===== src/rtl/in_buf_wr_ctrl.sv =====
// in_buf_wr_ctrl
// Input-buffer write controller for the systolic array. Takes SYS_ROW-wide row
// beats over a valid/ready stream and turns each accepted beat into one
// registered per-lane SRAM write. Element chunks advance fastest, then rows,
// then tiles. The final partial chunk of a row is lane-masked.
//
// Optional feature macro: IN_BUF_PINGPONG_EN
//   defined   : two banks, bank bit is the MSB of in_wr_addr, bank toggles per tile
//   undefined : single bank 0; every tile after the first waits for bank_release[0]
//
// Ports
//   clk, rst              clock, asynchronous active-high reset
//   cfg_start             single-cycle job start (honoured in IDLE only)
//   cfg_num_common/rows/tiles  job geometry
//   in_valid/in_ready/in_data  beat stream
//   in_wr_en/addr/data    registered per-lane write port
//   bank_release          consumer frees bank b (bit b)
//   bank_full             bank holds an unconsumed tile
//   tile_done/tile_bank   pulse with the last write of a tile, and its bank
//   job_done              pulse with the last tile_done of the job
//   cfg_err               pulse on rejected configuration
//   busy                  controller not idle
//
// state     | meaning
// ----------+--------------------------------------------------
// IDLE      | waiting for cfg_start
// FILL      | accepting beats into the current bank
// WAIT_BANK | current bank still full, holding off the stream
module in_buf_wr_ctrl #(
  parameter int SYS_ROW    = 16,
  parameter int SYS_COL    = 16,
  parameter int DATA_WIDTH = 16,
  parameter int ADDR_WIDTH = 16,
  parameter int ACCUM_SIZE = 1024
) (
  input  logic                                clk,
  input  logic                                rst,
  input  logic                                cfg_start,
  input  logic [15:0]                         cfg_num_common,
  input  logic [15:0]                         cfg_num_rows,
  input  logic [15:0]                         cfg_num_tiles,
  input  logic                                in_valid,
  output logic                                in_ready,
  input  logic [SYS_ROW-1:0][DATA_WIDTH-1:0]  in_data,
  output logic [SYS_ROW-1:0]                  in_wr_en,
  output logic [SYS_ROW-1:0][ADDR_WIDTH-1:0]  in_wr_addr,
  output logic [SYS_ROW-1:0][DATA_WIDTH-1:0]  in_wr_data,
  input  logic [1:0]                          bank_release,
  output logic [1:0]                          bank_full,
  output logic                                tile_done,
  output logic                                tile_bank,
  output logic                                job_done,
  output logic                                cfg_err,
  output logic                                busy
);

  localparam int ACCUM_ROW = ACCUM_SIZE / SYS_COL;
`ifdef IN_BUF_PINGPONG_EN
  localparam int LOCAL_AW = ADDR_WIDTH - 1;
  localparam bit PINGPONG = 1'b1;
`else
  localparam int LOCAL_AW = ADDR_WIDTH;
  localparam bit PINGPONG = 1'b0;
`endif
  localparam int MAX_CHUNKS = (2**LOCAL_AW) / ACCUM_ROW;

  typedef enum logic [1:0] {IDLE, FILL, WAIT_BANK} state_t;

  state_t state_q, state_d;
  logic [15:0] num_common_q, num_common_d;
  logic [15:0] chunks_q, chunks_d;
  logic [15:0] num_rows_q, num_rows_d;
  logic [15:0] num_tiles_q, num_tiles_d;
  logic [15:0] chunk_q, chunk_d;
  logic [15:0] row_q, row_d;
  logic [15:0] tile_q, tile_d;
  logic        bank_q, bank_d;
  logic [1:0]  bank_full_q, bank_full_d;
  logic [SYS_ROW-1:0]                 wr_en_q, wr_en_d;
  logic [SYS_ROW-1:0][ADDR_WIDTH-1:0] wr_addr_q, wr_addr_d;
  logic [SYS_ROW-1:0][DATA_WIDTH-1:0] wr_data_q, wr_data_d;
  logic tile_done_q, tile_done_d;
  logic tile_bank_q, tile_bank_d;
  logic job_done_q, job_done_d;
  logic cfg_err_q, cfg_err_d;

  logic [31:0]           chunks_w;
  logic                  cfg_bad;
  logic [1:0]            rel;
  logic [SYS_ROW-1:0]    lane_en;
  logic [LOCAL_AW-1:0]   laddr;
  logic [ADDR_WIDTH-1:0] addr;
  logic                  nxt_bank;

  always_comb begin
    state_d      = state_q;
    num_common_d = num_common_q;
    chunks_d     = chunks_q;
    num_rows_d   = num_rows_q;
    num_tiles_d  = num_tiles_q;
    chunk_d      = chunk_q;
    row_d        = row_q;
    tile_d       = tile_q;
    bank_d       = bank_q;
    wr_en_d      = '0;
    wr_addr_d    = wr_addr_q;
    wr_data_d    = wr_data_q;
    tile_done_d  = 1'b0;
    tile_bank_d  = tile_bank_q;
    job_done_d   = 1'b0;
    cfg_err_d    = 1'b0;

    chunks_w = (32'(cfg_num_common) + 32'(SYS_ROW - 1)) / 32'(SYS_ROW);
    cfg_bad  = (cfg_num_common == 16'd0) || (cfg_num_rows == 16'd0) ||
               (32'(cfg_num_rows) > 32'(ACCUM_ROW)) ||
               (chunks_w > 32'(MAX_CHUNKS)) || (cfg_num_tiles == 16'd0);

    // Releases are applied first so that a tile-end set below overrides a
    // same-cycle release of that bank.
    rel         = bank_release & {PINGPONG, 1'b1};
    bank_full_d = bank_full_q & ~rel;

    for (int i = 0; i < SYS_ROW; i++) begin
      lane_en[i] = (32'(chunk_q) * 32'(SYS_ROW) + 32'(i)) < 32'(num_common_q);
    end
    laddr = LOCAL_AW'(32'(chunk_q) * 32'(ACCUM_ROW) + 32'(row_q));
`ifdef IN_BUF_PINGPONG_EN
    addr     = {bank_q, laddr};
    nxt_bank = ~bank_q;
`else
    addr     = laddr;
    nxt_bank = bank_q;
`endif

    unique case (state_q)
      IDLE: begin
        if (cfg_start) begin
          if (cfg_bad) begin
            cfg_err_d = 1'b1;
          end else begin
            num_common_d = cfg_num_common;
            chunks_d     = 16'(chunks_w);
            num_rows_d   = cfg_num_rows;
            num_tiles_d  = cfg_num_tiles;
            chunk_d      = '0;
            row_d        = '0;
            tile_d       = '0;
            state_d      = bank_full_d[bank_q] ? WAIT_BANK : FILL;
          end
        end
      end
      FILL: begin
        if (in_valid) begin
          wr_en_d = lane_en;
          for (int i = 0; i < SYS_ROW; i++) begin
            wr_addr_d[i] = addr;
            if (lane_en[i]) wr_data_d[i] = in_data[i];
          end
          if (chunk_q == chunks_q - 16'd1) begin
            chunk_d = '0;
            if (row_q == num_rows_q - 16'd1) begin
              row_d               = '0;
              tile_d              = tile_q + 16'd1;
              tile_done_d         = 1'b1;
              tile_bank_d         = bank_q;
              bank_full_d[bank_q] = 1'b1;
              bank_d              = nxt_bank;
              if (tile_q + 16'd1 == num_tiles_q) begin
                job_done_d = 1'b1;
                state_d    = IDLE;
              end else begin
                state_d = bank_full_d[nxt_bank] ? WAIT_BANK : FILL;
              end
            end else begin
              row_d = row_q + 16'd1;
            end
          end else begin
            chunk_d = chunk_q + 16'd1;
          end
        end
      end
      WAIT_BANK: begin
        if (!bank_full_d[bank_q]) state_d = FILL;
      end
      default: state_d = IDLE;
    endcase
  end

  always_ff @(posedge clk or posedge rst) begin
    if (rst) begin
      state_q      <= IDLE;
      num_common_q <= '0;
      chunks_q     <= '0;
      num_rows_q   <= '0;
      num_tiles_q  <= '0;
      chunk_q      <= '0;
      row_q        <= '0;
      tile_q       <= '0;
      bank_q       <= 1'b0;
      bank_full_q  <= '0;
      wr_en_q      <= '0;
      wr_addr_q    <= '0;
      wr_data_q    <= '0;
      tile_done_q  <= 1'b0;
      tile_bank_q  <= 1'b0;
      job_done_q   <= 1'b0;
      cfg_err_q    <= 1'b0;
    end else begin
      state_q      <= state_d;
      num_common_q <= num_common_d;
      chunks_q     <= chunks_d;
      num_rows_q   <= num_rows_d;
      num_tiles_q  <= num_tiles_d;
      chunk_q      <= chunk_d;
      row_q        <= row_d;
      tile_q       <= tile_d;
      bank_q       <= bank_d;
      bank_full_q  <= bank_full_d;
      wr_en_q      <= wr_en_d;
      wr_addr_q    <= wr_addr_d;
      wr_data_q    <= wr_data_d;
      tile_done_q  <= tile_done_d;
      tile_bank_q  <= tile_bank_d;
      job_done_q   <= job_done_d;
      cfg_err_q    <= cfg_err_d;
    end
  end

  assign in_ready   = (state_q == FILL);
  assign busy       = (state_q != IDLE);
  assign in_wr_en   = wr_en_q;
  assign in_wr_addr = wr_addr_q;
  assign in_wr_data = wr_data_q;
  assign bank_full  = bank_full_q;
  assign tile_done  = tile_done_q;
  assign tile_bank  = tile_bank_q;
  assign job_done   = job_done_q;
  assign cfg_err    = cfg_err_q;

endmodule

===== config.mk =====
export PLATFORM = ihp-sg13g2
export DESIGN_NAME = in_buf_wr_ctrl
export DESIGN_NICKNAME = d
export VERILOG_FILES = /design/src/rtl/in_buf_wr_ctrl.sv
export SDC_FILE = /design/constraint.sdc
export NUM_CORES = 1
export LEC_CHECK = 0
export ABC_AREA = 1
export BUFFER_PORTS_ARGS = -buffer_cell sg13g2_buf_2
export CORE_ASPECT_RATIO = 1.5
export CORE_MARGIN = 25
export CORE_UTILIZATION = 46
export CTS_BUF_LIST = sg13g2_buf_4 sg13g2_buf_8 sg13g2_buf_16
export DETAILED_ROUTE_END_ITERATION = 8
export GPL_ROUTABILITY_DRIVEN = 0
export PLACE_DENSITY = 0.86
export SYNTH_ARGS = -nofsm -noshare
export SYNTH_HDL_FRONTEND = slang
export SYNTH_SLANG_ARGS = --single-unit

===== constraint.sdc =====
create_clock -name clk -period 20.1 [get_ports clk]
set_clock_uncertainty 0.15 [all_clocks]
set_input_delay 3.015 -clock clk [delete_from_list [all_inputs] [get_ports clk]]
set_output_delay 3.015 -clock clk [all_outputs]
set_load 0.1 [all_outputs]

==> metrics.yaml, run 1 <==
placed_design:
  portBuffers: 842
  hpwl_um: 82200
  post_dp_cell_area_mm2: 0.0420
  placed_cells: 2926
worst_setup_path:
  critPathCaptureType: "register"
  setup.worst_path.start: "cfg_num_common[0]"
  slowest_stage: "nor2_1"
  slowest_delay_ps: 290
  timing.rr.start: "state_q[0]"
  worstPathMaxFanout: 8
  worst_setup_path_start_kind: "primary input"
  arrival_ps: 5680
  path_class: "primary input to register"
  cp.required_ps: 20100
  crit_chain: "buf_2 > nor2_1 > nand2_1 > nand2_2 > nor2_2 > nand2_2 > nor2_1 > nand2_1 > nor2_1 > nand2_1 > nor2_2 > nand3_1 > xnor2_1 > nand2_1 > nand2_2 > nor2_1 > buf_1 > buf_1 > buf_1 > buf_1 > buf_1 > nand2_1 > o21ai_1"
global_route:
  grt_usage: 0.113
  grt_util_metal3: 0.179
  grt-ovfl-total: 0
  grt_pass1_vias: 16300
  grt_pass1_wl_um: 138000
  grt_busiest_layer: "Metal2"
  antenna_found_initial: 0
  use_metal2: 0.280
  grt_max_degree: 9
  gr-usage-metal4: 0.00425
route:
  wl_metal4_um: 4150
  wl_per_cell_um: 33.5
  antenna_left: 0
  dr_wl_metal3_um: 45700
  dr.pass1.iters: 5
  wl_um: 100000
  vias_per_cell: 5.68
  num_vias: 17000
  drt_iter0_markers: 1164
  drc: 0
  wl_metal2_um: 50500
synthesis:
  ys.flop_type: "dfrbpq_1"
  yosysMostFrequentCell: "nand2_1"
  avgSynthCellArea_um2: 15.9
  synthMuxAreaShare: 0.0613
  synthCells: 2265
  synth-simple-area-share: 0.164
  synth.distinct_cells: 35
  synth_top_area_frac: 0.547
  ys_warn_count: 1
  synth_comb_area_leader: "simple AND/OR/NAND/NOR gates"
  synth_xor_xnor_area_share: 0.0302
  synth_area_mm2: 0.0361
  synth-seq-cells: 403
  synth-seq-area-share: 0.547
  synth_common_cells: "nand2_1 (404), dfrbpq_1 (403), buf_1 (298), inv_1 (280), o21ai_1 (213)"
  synth_area_leader_cell: "dfrbpq_1"
  yosys-top-cells-area: "dfrbpq_1 (55%), nand2_1 (8.1%), mux2_1 (6.1%)"
  synth_compound_gate_area_share: 0.0690
floorplanning:
  rows: 90
  die_w_um: 279
  die_h_um: 393
  ios: 846
  initial_core_util: 0.465
  dieArea_mm2: 0.110
  core-area_mm2: 0.0776
  nWellTaps: 0
sta:
  min_period_over_period: 0.283
  slew_headroom: 0.766
  grt_setup_unrepaired: "no"
  fin_crit_ps: 5680
  hold_violations: 0
  fmax_mhz: 176
  drv_fanout: 0
  slew_viol_final: 0
  setup_viol: 0
  whs_ps: 134
  worst_slew_pin_slew_ps: 588
  fin_setup_tns_ps: 0
finish:
  fillers: 3897
  antenna_cells: 0
  drive_gt1_frac: 0.322
  stdcell_count: 2992
  finalInstanceArea_mm2: 0.0450
  layout.nets: 3298
  area_growth_pct: 24.7
clock_tree:
  htree_levels: 3
  ctsHoldBuffers: 0
  cts_made_buffers: 60
  post-cts-setup-buffers: 0
  clkLatencyLatePin_ps: 280
  cts-root-buf: "buf_16"
  cts_resized: 0
  clockBufferDepth: 3
  cts_sinks: 403
  cts_tree: "built"
  clk_pin_slew_ps: 30
worst_hold_path:
  hp-start: "num_rows_q[9]"
  hold_class: "register to register"
power_and_ir_drop:
  ir_drop_v: 0.00324
  power.leakage_uw: 2.39
  p_per_area_mw_per_mm2: 108
outcome:
  outcome: "complete, no violations"
job:
  maxCapViolations: 0
## worst max-delay path: cells and delay by family
family                    cells  cell delay, ps
AOI/OAI and AO/OA             1              50
xor gates and xnor gates      1             150
buffers and inverters         6            1070
and+or+nand+nor              15            1400
## power by group
group / switching, uW / total [uW] / internal [uW]
sequential: 105 / 1570 / 1460
clock: 240 / 718 / 477
combinational: 2130 / 2570 / 437
total: 2480 / 4860 / 2380
## cell usage in the layout (no fill, tap or decap), types with 2 or more instances in the layout
master / netlist / layout
a21oi_1: 55 / 55
a22oi_1: 4 / 4
and2_1: 3 / 3
buf_1: 298 / 187
buf_16: 1 / 66
buf_2: 44 / 842
dfrbpq_1: 403 / 403
inv_1: 280 / 280
inv_2: 3 / 3
mux2_1: 122 / 122
nand2_1: 404 / 404
nand2_2: 31 / 31
nand2b_1: 15 / 15
nand3_1: 79 / 79
nand3b_1: 2 / 2
nand4_1: 13 / 13
nor2_1: 130 / 130
nor2_2: 12 / 12
nor2b_1: 12 / 12
nor3_1: 18 / 18
nor3_2: 6 / 6
nor4_1: 8 / 8
o21ai_1: 213 / 213
tielo: 1 / 2
xnor2_1: 67 / 67
xor2_1: 8 / 8
## worst paths after layout
kind	end	depth (start not counted)	slack, ps
max	num_tiles_q[14]	23	14420
min	num_rows_q[9]	2	130
max reg2reg	in_wr_data[230]	14	16690
min reg2reg	num_rows_q[9]	2	130
max in group asynchronous	num_tiles_q[4]	8	15370
min in group asynchronous	in_wr_data[239]	2	2930
## logic make-up (layout without fill, tap and decap cells)
| logic type | after synthesis | in the layout |
|---|---|---|
| XOR/XNOR | 75 | 75 |
| AO/OA/AOI/OAI | 273 | 273 |
| multiplexers | 122 | 122 |
| flip-flops | 403 | 403 |
| AND/OR/NAND/NOR | 737 | 737 |
| buffers and inverters | 654 | 1380 |
| other | 1 | 2 |
## registers in the layout, summed over array words and instances, names as in the netlist
register and count:
bank_full 1, cfg_err 1, chunk_q 16, chunks_q 13
in_wr_addr 16, in_wr_data 256, in_wr_en 16, job_done 1
num_common_q 16, num_rows_q 16, num_tiles_q 16, row_q 16
state_q 2, tile_done 1, tile_q 16
## layer usage
metal,up-vias,part of all wire
Metal5,-,0.00081
Metal4,4,0.041
Metal3,546,0.46
Metal2,7820,0.50
Metal1,8639,-
## area by class of cell
class	instances	area [um2]	share of cell area
repair buffers	1029	9000	0.200
multi-input cells	1207	11700	0.260
clock buffers	66	2990	0.0665
inverters	285	1570	0.0350
flip-flops and latches	403	19700	0.439
tie cells	2	14.5	0.000322
## metrics by stage
stage	setup WS (ps)	power (uW)	utilization
finish	14420	4860	0.580
global route	14120	4970	0.580
CTS	14420	4860	0.580
detailed placement	14100	4120	0.542
global placement	14150	4100	0.542
floorplan	9950	3680	-
Power figures use the tool's default switching activity.
==> run 2, diff against run 1 <==
- ABC_AREA: 1 -> 0
- PLACE_DENSITY: 0.86 -> 0.85
- clock period: 20.1 -> 5.65 ns (I/O delays scaled with it)
==> metrics.yaml, run 2 <==
outcome:
  outcome: "complete, no violations"
global_route:
  grt_pass1_vias: 16700
  grt_usage: 0.118
  grt-ovfl-total: 0
  antenna_found_initial: 0
  grt_pass1_wl_um: 150000
  grt_max_degree: 9
route:
  dr.pass1.iters: 5
  vias_per_cell: 6.49
  antenna_left: 0
  num_vias: 17200
  wl_um: 108000
  drt_iter0_markers: 1368
  drc: 0
  wl_per_cell_um: 40.7
floorplanning:
  die_h_um: 399
  rows: 92
  initial_core_util: 0.463
  core-area_mm2: 0.0808
  ios: 846
  nWellTaps: 0
  dieArea_mm2: 0.113
  die_w_um: 283
clock_tree:
  ctsHoldBuffers: 0
  cts_sinks: 403
  clockBufferDepth: 3
  post-cts-setup-buffers: 0
  clk_pin_slew_ps: 30
  cts_resized: 0
  htree_levels: 3
  clkLatencyLatePin_ps: 290
  cts-root-buf: "buf_16"
  cts_tree: "built"
  cts_made_buffers: 60
worst_setup_path:
  worstPathMaxFanout: 8
  timing.rr.start: "num_common_q[6]"
  worst_setup_path_start_kind: "register"
  path_class: "register to register"
  reg2reg_setup_slack_ps: 2490
  rr_worst_depth: 10
  critPathCaptureType: "register"
  rr_endpoint: "in_wr_data[43]"
  arrival_ps: 3170
  cp.required_ps: 5670
power_and_ir_drop:
  ir_drop_v: 0.0126
  power.leakage_uw: 2.61
  totalPowerFinal_uw: 13500
  p_per_area_mw_per_mm2: 298
sta:
  hold_violations: 0
  fin_crit_ps: 3160
  min_period_over_period: 0.558
  fin_setup_tns_ps: 0
  whs_ps: 135
  slew_viol_final: 0
  worst_slew_pin_slew_ps: 927
  drv_fanout: 0
  fmax_mhz: 317
  setup_viol: 0
  grt_setup_unrepaired: "no"
  slew_headroom: 0.630
placed_design:
  placed_cells: 2582
  post_dp_cell_area_mm2: 0.0423
  hpwl_um: 86500
  portBuffers: 842
synthesis:
  synth-seq-cells: 403
  ys_warn_count: 1
  avgSynthCellArea_um2: 18.9
  synthCells: 1977
  synth_area_mm2: 0.0374
  synth-seq-area-share: 0.528
  yosys-top-cells-area: "dfrbpq_1 (53%), mux2_1 (15%), buf_1 (6.6%)"
  ys.flop_type: "dfrbpq_1"
  synth_common_cells: "dfrbpq_1 (403), buf_1 (341), mux2_1 (302), nand2_1 (115), o21ai_1 (95)"
  synth.distinct_cells: 37
  synth_top_area_frac: 0.528
  yosysMostFrequentCell: "dfrbpq_1"
  synth_area_leader_cell: "dfrbpq_1"
worst_hold_path:
  hp-start: "num_rows_q[15]"
  holdPathStages: 1
  hold_path_end: "num_rows_q[15]"
  hold_class: "register to register"
finish:
  stdcell_count: 2648
  area_growth_pct: 21.1
  final_common_cell: "buf_2"
  finalInstanceArea_mm2: 0.0453
  largest_reg_flops: 256
  antenna_cells: 0
  fillers: 4002
  drive_gt1_frac: 0.350
  final_cell_mix: "buf_2 (842), dfrbpq_1 (403), mux2_1 (302)"
  layout.nets: 2954
job:
  maxCapViolations: 0
## run 2: cells by family after synthesis
group	share of synthesized area
AOI/OAI and AO/OA	0.0456
xor gates and xnor gates	0.0264
buffers and inverters	0.121
DFF	0.528
muxes	0.146
other	0.000194
and+or+nand+nor	0.133
## run 2: layer usage
layer   vias up  part of all wire  wire length (um)  track usage
Metal4        4             0.041              4390      0.00410
Metal2     8324              0.52             55900        0.298
Metal5        -          0.000093                10            0
Metal3      696              0.44             47500        0.183
Metal1     8159                 -                 -            -
## run 2: worst max-delay path by stage
stage                      start  cells past startpoint        endpoint  slack (ps)
5_1_grt          num_common_q[6]                     10  in_wr_data[36]        2230
3_5_place_dp            in_valid                      9  in_wr_data[41]        2400
2_1_floorplan                rst                      1    bank_full[0]        1030
6_report         num_common_q[6]                     10  in_wr_data[43]        2490
4_1_cts          num_common_q[6]                     10  in_wr_data[43]        2580
3_3_place_gp   cfg_num_common[0]                     10   num_rows_q[1]        2500
## run 2: layout make-up
cell class	instances	area, um2	area share
inverters	63	347	0.00765
tie cells	2	14.5	0.000320
repair buffers	1042	9090	0.201
multi-input cells	1072	13100	0.290
clock buffers	66	2990	0.0660
flip-flops and latches	403	19700	0.436
## run 2: power by group
part / switching (uW) / total (uW) / internal (uW)
logic: 5090 / 6170 / 1090
registers: 263 / 4780 / 4510
clock network: 864 / 2560 / 1700
## run 2: stage by stage
stage / util / setup slack, ps
5_1_grt: 0.561 / 2230
3_3_place_gp: 0.524 / 2500
6_report: 0.561 / 2490
2_1_floorplan: - / 1030
3_5_place_dp: 0.524 / 2400
4_1_cts: 0.561 / 2580
## run 2: worst max-delay path: stages, from the launching register on
cell      delay [ps]
dfrbpq_1         230
nand2b_1          90
a221oi_1         180
o21ai_1          100
a221oi_1         170
o21ai_1          170
a221oi_1         790
nand2_1          510
buf_1            240
buf_1            220
mux2_1           190
==> run 3, diff against run 2 <==
- PLACE_DENSITY: 0.85 -> 0.88
- clock period: 5.65 -> 2.6 ns (I/O delays scaled with it)
==> metrics.yaml, run 3 (synthesis gave the netlist of run 2 again) <==
power_and_ir_drop:
  p_int_uw: 15900
  netSwitchingFraction: 0.460
  power.leakage_uw: 2.59
  power.net_switching_uw: 13500
  pwr-share-clk: 0.189
  totalPowerFinal_uw: 29400
  p_seq_frac: 0.354
  p_per_area_mw_per_mm2: 642
  pwr-share-comb: 0.457
  ir_drop_v: 0.0267
worst_setup_path:
  cp.required_ps: 2610
  critPathCaptureType: "register"
  worstPathMaxFanout: 8
  arrival_ps: 2490
  path_class: "register to register"
  worst_setup_path_start_kind: "register"
worst_hold_path:
  hold_class: "primary input to register"
finish:
  antenna_cells: 0
  final_cell_mix: "buf_2 (860), dfrbpq_1 (403), mux2_1 (302)"
  largest_reg_flops: 256
  layout.nets: 3002
  finalInstanceArea_mm2: 0.0458
  fillers: 3944
  final_common_cell: "buf_2"
  area_growth_pct: 22.4
  drive_gt1_frac: 0.353
route:
  num_vias: 17300
  dr.pass1.iters: 5
  drt_iter0_markers: 1369
  drc: 0
  wl_per_cell_um: 40.6
  wl_um: 109000
  vias_per_cell: 6.43
  antenna_left: 0
global_route:
  grt-ovfl-total: 0
  grt_pass1_wl_um: 152000
  antenna_found_initial: 0
  grt_usage: 0.120
  grt_pass1_vias: 16900
  grt_max_degree: 9
clock_tree:
  cts_tree: "built"
  ctsHoldBuffers: 0
  clockBufferDepth: 3
  cts_sinks: 403
  cts_made_buffers: 60
  clk_pin_slew_ps: 30
  htree_levels: 3
  clkLatencyLatePin_ps: 290
  cts-root-buf: "buf_16"
floorplanning:
  dieArea_mm2: 0.113
  initial_core_util: 0.463
  core-area_mm2: 0.0808
  nWellTaps: 0
  rows: 92
  die_h_um: 399
  ios: 846
  die_w_um: 283
sta:
  min_period_over_period: 0.955
  slew_viol_final: 0
  slew_headroom: 0.828
  fmax_mhz: 403
  grt_setup_unrepaired: "no"
  drv_fanout: 0
  setup_viol: 0
  hold_violations: 0
  whs_ps: 129
  worst_slew_pin_slew_ps: 430
  fin_crit_ps: 2480
placed_design:
  hpwl_um: 88400
  portBuffers: 842
  post_dp_cell_area_mm2: 0.0427
outcome:
  outcome: "complete, no violations"
job:
  maxCapViolations: 0
[run 3: power groups by stage]
stage | sequential (uW) | clock, uW | combinational, uW
floorplan | 14100 | 0 | 7320
CTS | 10400 | 5570 | 13400
detailed placement | 10400 | 0 | 13300
global route | 10500 | 5780 | 13700
global placement | 10400 | 0 | 13200
finish | 10400 | 5560 | 13400
[run 3: worst paths after layout]
| path | start | endpoint | slack (ps) | cells after the start |
|---|---|---|---|---|
| setup / recovery | chunk_q[2] | in_wr_data[192] | 120 | 11 |
| hold / removal | cfg_num_tiles[4] | num_tiles_q[4] | 130 | 3 |
| setup reg to reg | chunk_q[2] | in_wr_data[192] | 120 | 11 |
| hold reg to reg | num_rows_q[15] | num_rows_q[15] | 150 | 1 |
| max in group asynchronous | rst | in_wr_data[32] | 1160 | 6 |
| min in group asynchronous | rst | in_wr_data[245] | 420 | 3 |
[run 3: final cells by class]
class	count	area, um2	area share
flip-flops and latches	403	19700	0.431
multi-input cells	1072	13100	0.287
repair buffers	1090	9540	0.208
clock buffers	66	2990	0.0654
inverters	63	350	0.00765
tie cells	2	14.5	0.000317
[run 3: critical path: stages (launching register included)]
cell      delay [ps]
dfrbpq_1         270
nand2b_1         140
a221oi_1         210
o21ai_1          100
a221oi_1         170
o21ai_1          190
a221oi_1         260
buf_1            140
buf_1            120
nand2_1          190
buf_1            240
mux2_1           190
[run 3: layer usage]
metal	share of wire	GRT usage	up-vias	wire length (um)
Metal5	0.00041	0.000151	-	45
Metal4	0.043	0.00384	4	4750
Metal3	0.44	0.184	724	47700
Metal2	0.52	0.306	8355	56900
Metal1	-	-	8261	-
[run 3: timing repair]
item,in CTS,in global routing
resized for setup,1,0
pin swaps,1,2
setup buffers,3,4
endpoints found under the setup margin,34,28
gates cloned,0,0
[run 3: stage by stage]
| stage | cells | utilization | worst slack [ps] | TNS [ps] |
|---|---|---|---|---|
| floorplan | 1978 | - | 112 | 0 |
| global placement | 2623 | 0.529 | 14.4 | 0 |
| detailed placement | 2623 | 0.529 | -114 | -966 |
| CTS | 2692 | 0.566 | 103 | 0 |
| global route | 2696 | 0.567 | 3.28 | 0 |
| finish | 2696 | 0.567 | 118 | 0 |
